### config.mk
export PLATFORM = asap7
export DESIGN_NAME = dm_arbiter
export DESIGN_NICKNAME = d
export VERILOG_FILES = /design/src/rtl/dm_arb_pkg.sv /design/src/rtl/rr_arb2.sv /design/src/rtl/dm_arbiter.sv
export SDC_FILE = /design/constraint.sdc
export NUM_CORES = 1
export LEC_CHECK = 0
export BUFFER_PORTS_ARGS = -buffer_cell BUFx2_ASAP7_75t_R
export CORE_MARGIN = 1.5
export CORE_UTILIZATION = 31
export CORNER = WC
export DETAILED_ROUTE_END_ITERATION = 12
export SLEW_MARGIN = 20
export SYNTH_ARGS = -nofsm -noshare
export SYNTH_HDL_FRONTEND = slang
export SYNTH_SLANG_ARGS = --single-unit
### constraint.sdc
# times in ps, capacitances in fF
create_clock -name clk -period 1384 [get_ports clk]
set_clock_uncertainty 20 [all_clocks]
set_input_delay 276.8 -clock clk [delete_from_list [all_inputs] [get_ports clk]]
set_output_delay 276.8 -clock clk [all_outputs]
set_load 1 [all_outputs]
### src/rtl/dm_arb_pkg.sv
// Shared types and defaults for the data-memory arbiter: bus widths, FSM states
// and requester identifiers.
package dm_arb_pkg;

  localparam int unsigned ADDR_W_DEF = 5;
  localparam int unsigned DATA_W_DEF = 32;

  typedef enum logic [1:0] {
    S_IDLE  = 2'd0,
    S_ISSUE = 2'd1,
    S_WAIT  = 2'd2,
    S_RESP  = 2'd3
  } state_t;

  typedef enum logic {
    REQ_A = 1'b0,
    REQ_B = 1'b1
  } req_id_t;

endpackage

### src/rtl/rr_arb2.sv
// Two-way round-robin picker: a lone request wins outright; on a tie the
// requester that was not granted last wins. Grant is one-hot {B, A}.
module rr_arb2
  import dm_arb_pkg::*;
(
  input  logic       req_a,
  input  logic       req_b,
  input  req_id_t    last_grant,
  output logic [1:0] grant
);

  always_comb begin
    grant = '0;
    if (req_a && req_b) begin
      if (last_grant == REQ_B) grant[0] = 1'b1;
      else                     grant[1] = 1'b1;
    end else if (req_a) begin
      grant[0] = 1'b1;
    end else if (req_b) begin
      grant[1] = 1'b1;
    end
  end

endmodule

### src/rtl/dm_arbiter.sv
// Arbitrates two requesters onto one registered-read data memory, one
// transaction at a time: IDLE -> ISSUE -> WAIT -> RESP -> IDLE.
module dm_arbiter
  import dm_arb_pkg::*;
#(
  parameter int unsigned ADDR_W = ADDR_W_DEF,
  parameter int unsigned DATA_W = DATA_W_DEF
) (
  input  logic              clk,
  input  logic              rst,

  input  logic              a_req_valid,
  output logic              a_req_ready,
  input  logic              a_req_we,
  input  logic [ADDR_W-1:0] a_req_addr,
  input  logic [DATA_W-1:0] a_req_wdata,
  output logic              a_rsp_valid,
  output logic [DATA_W-1:0] a_rsp_rdata,
  input  logic              a_rsp_ready,

  input  logic              b_req_valid,
  output logic              b_req_ready,
  input  logic              b_req_we,
  input  logic [ADDR_W-1:0] b_req_addr,
  input  logic [DATA_W-1:0] b_req_wdata,
  output logic              b_rsp_valid,
  output logic [DATA_W-1:0] b_rsp_rdata,
  input  logic              b_rsp_ready,

  output logic [ADDR_W-1:0] mem_addr,
  output logic [DATA_W-1:0] mem_wdata,
  output logic              mem_we,
  input  logic [DATA_W-1:0] mem_rdata
);

  state_t              state, state_n;
  req_id_t             owner, last_grant;
  logic                lat_we;
  logic [ADDR_W-1:0]   lat_addr;
  logic [DATA_W-1:0]   lat_wdata;
  logic [DATA_W-1:0]   rsp_data;
  logic [1:0]          grant;
  logic                req_hs;
  logic                rsp_hs;

  rr_arb2 u_rr (
    .req_a      (a_req_valid),
    .req_b      (b_req_valid),
    .last_grant (last_grant),
    .grant      (grant)
  );

  // Only the owner's rsp_ready can complete a response.
  assign rsp_hs = (owner == REQ_A) ? a_rsp_ready : b_rsp_ready;

  always_comb begin
    state_n     = state;
    a_req_ready = 1'b0;
    b_req_ready = 1'b0;
    req_hs      = 1'b0;
    case (state)
      S_IDLE: begin
        a_req_ready = grant[0];
        b_req_ready = grant[1];
        if (grant[0] || grant[1]) begin
          req_hs  = 1'b1;
          state_n = S_ISSUE;
        end
      end
      S_ISSUE: state_n = S_WAIT;
      S_WAIT:  state_n = S_RESP;
      S_RESP:  if (rsp_hs) state_n = S_IDLE;
    endcase
  end

  always_ff @(posedge clk or posedge rst) begin
    if (rst) state <= S_IDLE;
    else     state <= state_n;
  end

  always_ff @(posedge clk or posedge rst) begin
    if (rst) begin
      owner      <= REQ_A;
      last_grant <= REQ_B;
      lat_we     <= 1'b0;
      lat_addr   <= '0;
      lat_wdata  <= '0;
    end else if (req_hs) begin
      if (grant[1]) begin
        owner      <= REQ_B;
        last_grant <= REQ_B;
        lat_we     <= b_req_we;
        lat_addr   <= b_req_addr;
        lat_wdata  <= b_req_wdata;
      end else begin
        owner      <= REQ_A;
        last_grant <= REQ_A;
        lat_we     <= a_req_we;
        lat_addr   <= a_req_addr;
        lat_wdata  <= a_req_wdata;
      end
    end
  end

  // Memory read data is valid in WAIT, one cycle after the ISSUE address.
  always_ff @(posedge clk or posedge rst) begin
    if (rst)                  rsp_data <= '0;
    else if (state == S_WAIT) rsp_data <= lat_we ? lat_wdata : mem_rdata;
  end

  assign mem_addr    = lat_addr;
  assign mem_wdata   = lat_wdata;
  assign mem_we      = (state == S_ISSUE) && lat_we;

  assign a_rsp_valid = (state == S_RESP) && (owner == REQ_A);
  assign b_rsp_valid = (state == S_RESP) && (owner == REQ_B);
  assign a_rsp_rdata = rsp_data;
  assign b_rsp_rdata = rsp_data;

endmodule
Yosys cells after proc, flatten, opt, wreduce, memory -nomap -nowiden
Cells that the tools add are included.
{ "totals": {"register_bits": 74, "in_bits": 114, "wordCells": 39} }
{ "classes": {"n_eq_ne": 5, "mux": 19, "n_bitwise": 1, "n_reduce_logical": 7} }
{ "op_table": {"columns": ["operator", "count"], "rows": [
  ["$mux W32", 2],
  ["$mux W1", 12],
  ["$pmux W2 S4", 1],
  ["$mux W2", 3],
  ["$mux W5", 1],
  ["$eq A2 B2 Y1 const B", 2],
  ["$logic_and A1 B1 Y1", 4],
  ["$ne A2 B2 Y1 const B", 2],
  ["$eq A2 B1 Y1 const B", 1],
  ["$logic_not A2 Y1", 1],
  ["$reduce_and A2 Y1", 1],
  ["$logic_or A1 B1 Y1", 1],
  ["$not A1 Y1", 1]
]} }

Depth between registers and ports, before layout
Gate-level depths: netlist of the first run.
{ "depth": {"ltp_word": 6, "ltp_mapped": 6} }

Hierarchy
A second synthesis of the first run with hierarchy kept.
{ "unflattened": {"cells_unflattened": 518, "area_unflattened_um2": 65.012} }
{ "by_module_without_submodules": {"columns": ["module", "instances", "cells_per_inst", "area_each_um2", "seq_area_each_um2"], "rows": [
  ["dm_arbiter", 1, 515, 64.735, 28.052],
  ["rr_arb2", 1, 3, 0.277, 0.000]
]} }

Worst setup path before layout of the first run
OpenSTA, ideal clock, no wires.
{ "synth_path": {"path_type": "input-to-output", "start": "in a_req_valid", "end": "out b_req_ready", "arrival_time_ps": 403.9, "required_time_ps": 1087.2, "setup_slack_ps": 683.3, "path_stages": 4, "path_buffers": 1, "path_cell_list": "INVx1 -> OA21x2 -> BUFx4f -> AND2x2"} }
{ "synth_via": {"elab_chain_cells": 3} }
{ "synth_rtl": {"columns": ["element", "line", "rtl"], "rows": [
  ["start: declaration", "dm_arbiter.sv:12", "input logic a_req_valid,"],
  ["$mux W1 / $logic_and A1 B1 Y1 (equally long branches)", "rr_arb2.sv:17, rr_arb2.sv:14", null],
  ["$mux W2 (*)", "rr_arb2.sv:14", "if (req_a && req_b) begin"],
  ["$mux W1 (*)", "dm_arbiter.sv:61", "case (state)"],
  ["end: declaration", "dm_arbiter.sv:22", "output logic b_req_ready,"]
]} }
Mark *: on every way between the ends. The rest lies on a longest branch, timed or not.

Worst setup path after layout of the first run
Ends and elaborated chain as after synthesis.

==> results of run 1 <==
where the power goes:
group | switching (W) | total [W] | internal, W
clock | 0.0000175 | 0.0000346 | 0.0000171
combinational | 0.0000768 | 0.000149 | 0.0000719
sequential | 0.0000224 | 0.000113 | 0.0000904
total | 0.000117 | 0.000297 | 0.000179
state kept, by name, summed over array words and instances (netlist names):
name and flops:
a_rsp_rdata 32, mem_wdata 32, mem_addr 5, state 2
last_grant 1, lat_we 1, owner 1
metrics by stage:
stage                     cells  power, W  hold slack, ps   util
after CTS                   804  0.000301            63.3  0.412
after detailed placement    788  0.000267            63.3  0.403
after global routing        804  0.000312            66.0  0.412
after floorplan             519  0.000221            60.5      -
final                       804  0.000297            62.9  0.412
after global placement      786  0.000264            63.2  0.401
cell usage in the layout, fill, tap and decap left out:
cell type | netlist | routed
DFFASRHQNx1 | 74 | 74
TIEHIx1 | 1 | 74
AOI21x1 | 69 | 69
AND2x2 | 4 | 4
BUFx5 | 0 | 1
OR3x1 | 1 | 1
AND3x1 | 2 | 2
BUFx3 | 8 | 3
BUFx4f | 4 | 1
BUFx2 | 48 | 223
INVx4 | 0 | 1
BUFx8 | 0 | 1
INVx1 | 78 | 77
INVx3 | 0 | 3
AO21x1 | 7 | 5
OA211x2 | 33 | 33
AOI22x1 | 38 | 38
AO21x2 | 0 | 2
NAND2x1 | 73 | 73
OA21x2 | 3 | 3
BUFx4 | 0 | 9
BUFx10 | 0 | 2
BUFx6f | 0 | 1
cell type report:
cell class	count	area, um^2	area share
clock buffer	13	1.57	0.0193
timing repair buffer	228	16.8	0.206
clock inverter	3	0.233	0.00285
tap	104	3.03	0.0371
sequential	74	28.1	0.343
tie	74	3.24	0.0396
multi-input combinational	230	25.4	0.310
inverter	78	3.44	0.0421
kinds of logic (layout without fill, tap and decap cells):
kind of cell | after synthesis | count (layout) | share of synthesized area
compound gates | 150 | 150 | 0.295
buf+inv | 141 | 322 | 0.142
flops | 74 | 74 | 0.450
other cells | 1 | 74 | 0.000702
simple gates | 80 | 80 | 0.112
metal layers:
| metal | share of wire | vias to the layer above | global-route usage |
|---|---|---|---|
| M1 | - | 1847 | - |
| M2 | 0.39 | 2700 | 0.152 |
| M3 | 0.44 | 331 | 0.126 |
| M4 | 0.090 | 133 | 0.0263 |
| M5 | 0.078 | 0 | 0.0391 |
| M6 | 0 | 0 | 0 |
| M7 | 0 | - | 0 |
final timing paths:
path,startpoint,endpoint,cells after the start
worst min-delay path,a_rsp_rdata[6],a_rsp_rdata[6],1
worst max-delay path,a_req_valid,b_req_ready,5
worst min register to register,a_rsp_rdata[6],a_rsp_rdata[6],1
min in group asynchronous,rst,mem_wdata[18],2
max in group asynchronous,rst,mem_wdata[0],3
worst max register to register,state[0],mem_wdata[16],5
==> summary.md, run 1 <==
The flow ran to the end, and the final reports show no timing, DRC or antenna violations. The number of diodes came out at 0. Summed over all nets, wire length on M4 after detailed routing comes to 152 um. In the final timing run, aggregate negative setup slack is 0 ps. Compared with the post-synthesis result, the final layout area differs by 31.2%. In the synthesized netlist the dominant register cell turns out to be DFFASRHQNx1.

The later-pin clock latency in the skew report was 94 ps; the number of global-route vias before repair was 4,865. In this run the worst path has a maximum fanout of 19. The portion of synthesized cell area occupied by the leading cell type was 0.450; the area of the core region was 199 um^2. The average instance in the mapped netlist occupies 0.140 um^2. The die covers 295 um^2. Summing every instance area after synthesis gives 62.3 um^2.

The die is 17.2 um wide. By instance count, the cell type seen most on the critical path is BUFx2. The clock transition time at the flip-flop clock pins of the worst setup and hold paths was 38 ps; the fraction of layout instances using a drive strength above 1 was 0.410. The tools report the final weighted congestion in routability-driven placement as 0.537.

The initialized floorplan defines 52 standard-cell rows. The detailed router put a total of 658 um of wire on M2. The worst-case IR drop observed on VDD is 0.696 mV.

The count of nets after finishing came out at 809. After detailed routing, the number of vias per cell comes to 6.23. For this design the static power due to leakage is 729 nW. The first detailed-routing pass took 4 iterations. For this design, the CTS-stage hold fixing added 0 buffers. In this run the remaining antenna-violating nets after routing total 0. The finished cells cover 81.8 um^2. The run gives 2 as the maximum buffer depth of the clock tree. The worst setup path is launched from an input port. Detailed routing inserted a total of 5,011 vias. Setup repair after global routing left no endpoint under its margin. For the normalized max-slew margin, the log shows 0.246. The max-cap check violation count came out at 0. Static timing analysis puts the maximum clock frequency at 1230 MHz. The tools report the final count of hold timing violations as 0. The number of slew-limit violations in the final report was 0.

For the pin count of the biggest net entering global routing, the log shows 64. After technology mapping, the gate count stands at 446. The effective utilization at floorplan was 0.314; the post-placement cell area was 80.0 um^2. For the sequential element share of the synthesized area, the log shows 0.450. For the count of different cell masters after synthesis, the log shows 16. The count of boundary I/O pins was 220; the post-route clock period utilization was 0.587.

Dividing the detail-routed wire length by the instance count gives 2.11 um. Among all stages on the critical path, the largest delay is contributed by OA21x2. The detailed router finished its first iteration with 116 violations. The number of gates resized after CTS was 0. The most common cell in the netlist was INVx1. For this block, the routed nets add up to 1700 um of wire. The worst path meets setup with 572 ps of slack.

Setup violations remaining at the end of the flow were counted as 0. The worst stage delay on the critical path came out at 96 ps. By area the synthesized netlist is led by DFFASRHQNx1 45%, AOI21x1 13%, NAND2x1 10%. The commonest cells after synthesis are 78 x INVx1, 74 x DFFASRHQNx1, 73 x NAND2x1. The total track usage is 0.0693. The length of routed M3 wiring was 754 um; the final critical-path required period was 812 ps. DFFASRHQNx1 takes more of the synthesized area than any other cell. The share of flip-flops with an asynchronous set or reset was 1.00. The number of buffers added on ports works out to 219.

DRC violation count after routing: 0. The wire-length estimate of the detail-placed layout is 1330 um. TritonCTS built the clock tree. Class of the tightest hold or removal check: register to register. The die is 17.2 um tall.

The worst setup path is of the input port to output pin kind. Before CTS, the worst setup slack after placement is 571 ps. In this run the power density over the cells is 3630 mW/mm^2.

At the worst endpoint, the arrival time is 516 ps. The logs give 1 for the number of warning messages in the yosys log and 9 for the number of buffers created by CTS. The final-layout fill cell count is 1,036, and the number of buffers and inverters on the critical path is 3. After global routing the overflow that remains totals 0. The tools report the nature of the critical path endpoint as an output pin.

CTS saw 74 sinks. The setup check on the worst reg-to-reg path leaves a slack of 804 ps. The H-tree generated during clock tree synthesis spans 3 levels. Once the clock tree was built, the setup fixing pass inserted 0 buffers. Synthesis inferred 74 register bits.

Traced cell by cell, the critical path runs through BUFx2 -> INVx1 -> OA21x2 -> AND2x2 -> BUFx2. The tools report the CTS root buffer as BUFx4. On the critical path the largest part of the delay comes from compound AO/OA/AOI/OAI gates. The data required time of the worst path is 1087 ps, and the actual slew at the worst max-slew pin is 241 ps. The first global-routing pass estimated 2630 um of wire.
No activity file was read; power rests on OpenSTA's default activity.
==> inputs of run 2 (changes only) <==
==> constraint.sdc (replaced) <==
# times in ps, capacitances in fF
create_clock -name clk -period 800 [get_ports clk]
set_clock_uncertainty 20 [all_clocks]
set_input_delay 160 -clock clk [delete_from_list [all_inputs] [get_ports clk]]
set_output_delay 160 -clock clk [all_outputs]
set_load 1 [all_outputs]
==> summary.md, run 2 (synthesis gave the netlist of run 1 again) <==
The number of buffers inserted by post-CTS setup repair was 0 (unchanged); the iteration-0 DRC count of the detailed router was 92 (was 116). Crit path cell chain: AND2x2 -> OA211x2 -> BUFx2 (was BUFx2 -> INVx1 -> OA21x2 -> AND2x2 -> BUFx2). The tools report the M4 track demand over resource in global routing as 0.0250 (was 0.0263).

The normalized max-slew margin is 0.285 (was 0.246), and the reg2reg setup slack is 308 ps (was 804 ps). The final weighted congestion in routability-driven placement is 0.535 (was 0.537). The endpoint of the worst register-to-register path was mem_wdata[13] (was mem_wdata[16]).

Commonest non-fill, non-tap cells in the layout: 222 x BUFx2, 77 x INVx1, 74 x DFFASRHQNx1, 74 x TIEHIx1, 73 x NAND2x1 (was 223 x BUFx2, 77 x INVx1, 74 x DFFASRHQNx1, 74 x TIEHIx1, 73 x NAND2x1). Max-cap check violation count: 0 (unchanged). Peak ir drop on the vdd network: 1.45 mV (was 0.696 mV). The path type of the worst setup path was register to output pin (was input port to output pin).

TritonCTS built the clock tree. The wire length reported by the detailed router is 1690 um (was 1700 um). The number of buffers and inverters on the critical path came out at 1 (was 3). The area growth from synthesis to layout works out to 31.0% (was 31.2%). The number of setup violations in the final report came out at 0 (unchanged).

The most used routing layer in global routing was M2 (unchanged). The depth of the worst register-to-register path is 5 (unchanged). CTS root buffer: BUFx4 (unchanged). Pin count of the biggest net entering global routing: 64 (unchanged). The count of boundary I/O pins is 220 (unchanged), and the total overflow reported by the global router is 0 (unchanged). The power per cell area is 6220 mW/mm^2 (was 3630 mW/mm^2).

The area of the die came out at 295 um^2 (unchanged). The element type at the critical path start was a register (was an input port). The maximum buffer depth of the clock tree was 2 (unchanged); the worst stage delay on the critical path was 133 ps (was 96 ps).

The final-layout fill cell count was 1,062 (was 1,036); the maximum clock rate was 1830 MHz. The final setup slack of the worst path came out at 254 ps (was 572 ps). The run gives 0.502 (was 0.503) as the power share of the combinational group. The post-route clock period utilization was 0.682. The tools report the sequential standard cell area as 28.1 um^2 (unchanged). The run gives 0 (unchanged) as the number of slew-limit violations in the final report.

For the number of diodes, the log shows 0 (unchanged). The number of levels the H-tree was split into was 3 (unchanged). The tools report the standard-cell row count as 52 (unchanged).

Total negative slack for setup checks: 0 ps (unchanged). The leakage dissipation was 728 nW (was 729 nW); the final critical-path required period was 546 ps. Net switching power of the design: 0.000199 W (was 0.000117 W). Launch point of the worst hold path: a_rsp_rdata[25] (was a_rsp_rdata[6]).

The data arrival time at the worst-slack endpoint was 366 ps (was 516 ps); the wire length of the first global-routing pass was 2610 um (was 2630 um). The total track usage is 0.0682 (was 0.0693). The count of nets after finishing is 807 (was 809), and the wire length per cell is 2.10 um (was 2.11 um). Setup repair after global routing left no endpoint under its margin. The effective utilization at floorplan came out at 0.314 (unchanged). The number of buffers created by CTS came out at 9 (unchanged).

The launch point of the worst reg-to-reg path was state[0] (unchanged). The run gives 3 (was 4) as the iteration count of the initial detailed-routing pass. The clock network fraction of design power came out at 0.113 (was 0.117). The actual slew at the worst max-slew pin came out at 229 ps (was 241 ps). Clock sink count: 74 (unchanged). The DRC violation count after routing came out at 0 (unchanged). The via density per instance was 6.16 (was 6.23); the number of buffers added on ports was 219 (unchanged). The fraction of layout instances using a drive strength above 1 was 0.407 (was 0.410). The class of the tightest hold or removal check is register to register (unchanged). For the M2 usage, the log shows 0.140 (was 0.152). Net switching share of the total power: 0.392 (was 0.393). The tools report the internal power consumption as 0.000308 W (was 0.000179 W). The clock transition time at the flip-flop clock pins of the worst setup and hold paths is 35 ps (was 38 ps), and the die span in y is 17.2 um (unchanged). The area of the core region came out at 199 um^2 (unchanged). The tools report the hold-critical path endpoint as a_rsp_rdata[25] (was a_rsp_rdata[6]). Final count of hold timing violations: 0 (unchanged).

The tools report the share of power burned in registers as 0.385 (was 0.381). The kind of cell with the highest combined delay on the critical path was flip-flops (was compound AO/OA/AOI/OAI gates). Half-perimeter wire length of the detailed placement result: 1330 um (about the same).

Footprint of the multi-input gates: 25.4 um^2 (unchanged). Later-pin clock latency in the skew report: 92 ps (was 94 ps). The hold buffer count at cts came out at 0 (unchanged).

The M3 track demand over resource in global routing was 0.133 (was 0.126); the maximum fanout encountered on the critical timing path was 7 (was 19). The cell depth of the worst hold path was 1 (unchanged). Cell with the largest stage delay on the worst path: DFFASRHQNx1 (was OA21x2). Most frequent standard cell in the layout excluding fill and tap cells: BUFx2 (unchanged). The logs give 0 (unchanged) for the post-cts gate resize count and 4,937 (was 5,011) for the via count. The data required time of the worst path is 620 ps (was 1087 ps), and the remaining number of nets flagged by the antenna check after routing is 0 (unchanged). For the number of global-route vias before repair, the log shows 5,009 (was 4,865).

The flow ran to the end, and the final reports show no timing, DRC or antenna violations. The tools report the nature of the critical path endpoint as an output pin (unchanged). The pre-CTS setup slack was 262 ps (was 571 ps); the width of the die was 17.2 um (unchanged).
[run 2: metrics by stage]
| step | hold WS [ps] | instances | utilization | total power [W] | cell area [um^2] |
|---|---|---|---|---|---|
| after floorplan | 60.5 | 519 | - | 0.000383 | 65.5 |
| after detailed placement | 64.0 | 786 | 0.402 | 0.000457 | 79.9 |
| final | 62.7 | 801 | 0.411 | 0.000508 | 81.6 |
| after global placement | 63.1 | 786 | 0.402 | 0.000454 | 79.9 |
| after global routing | 64.7 | 801 | 0.411 | 0.000533 | 81.6 |
| after CTS | 63.7 | 801 | 0.411 | 0.000514 | 81.6 |
[run 2: worst max-delay path by stage]
stage           startpoint           to  slack, ps  cells past startpoint
6_report          state[0]  a_req_ready        254                      3
5_1_grt           state[0]  a_req_ready        240                      3
3_5_place_dp   b_req_valid  mem_addr[2]        262                      6
2_1_floorplan          rst   last_grant        168                      1
3_3_place_gp   b_req_valid  mem_addr[4]        269                      6
4_1_cts           state[0]  a_req_ready        251                      3
[run 2: cell type report]
type	count	area share
clock buffer	14	0.0202
clock inverter	1	0.000893
inverter	78	0.0422
multi-input combinational	230	0.311
sequential	74	0.344
tap	104	0.0372
tie	74	0.0397
timing repair buffer	226	0.205
[run 2: routing by layer]
metal | wire length, um | part of all wire
M3 | 784 | 0.47
M7 | 0 | 0
M2 | 631 | 0.37
M4 | 144 | 0.085
M5 | 125 | 0.074
M6 | 0 | 0
[run 2: power by group through the flow]
stage               Combinational (W)  Clock [W]  Sequential, W
floorplan                    0.000191          0       0.000192
detailed placement           0.000259          0       0.000198
global route                 0.000272  0.0000615       0.000199
CTS                          0.000259  0.0000589       0.000196
finish                       0.000255  0.0000575       0.000195
global placement             0.000257          0       0.000197
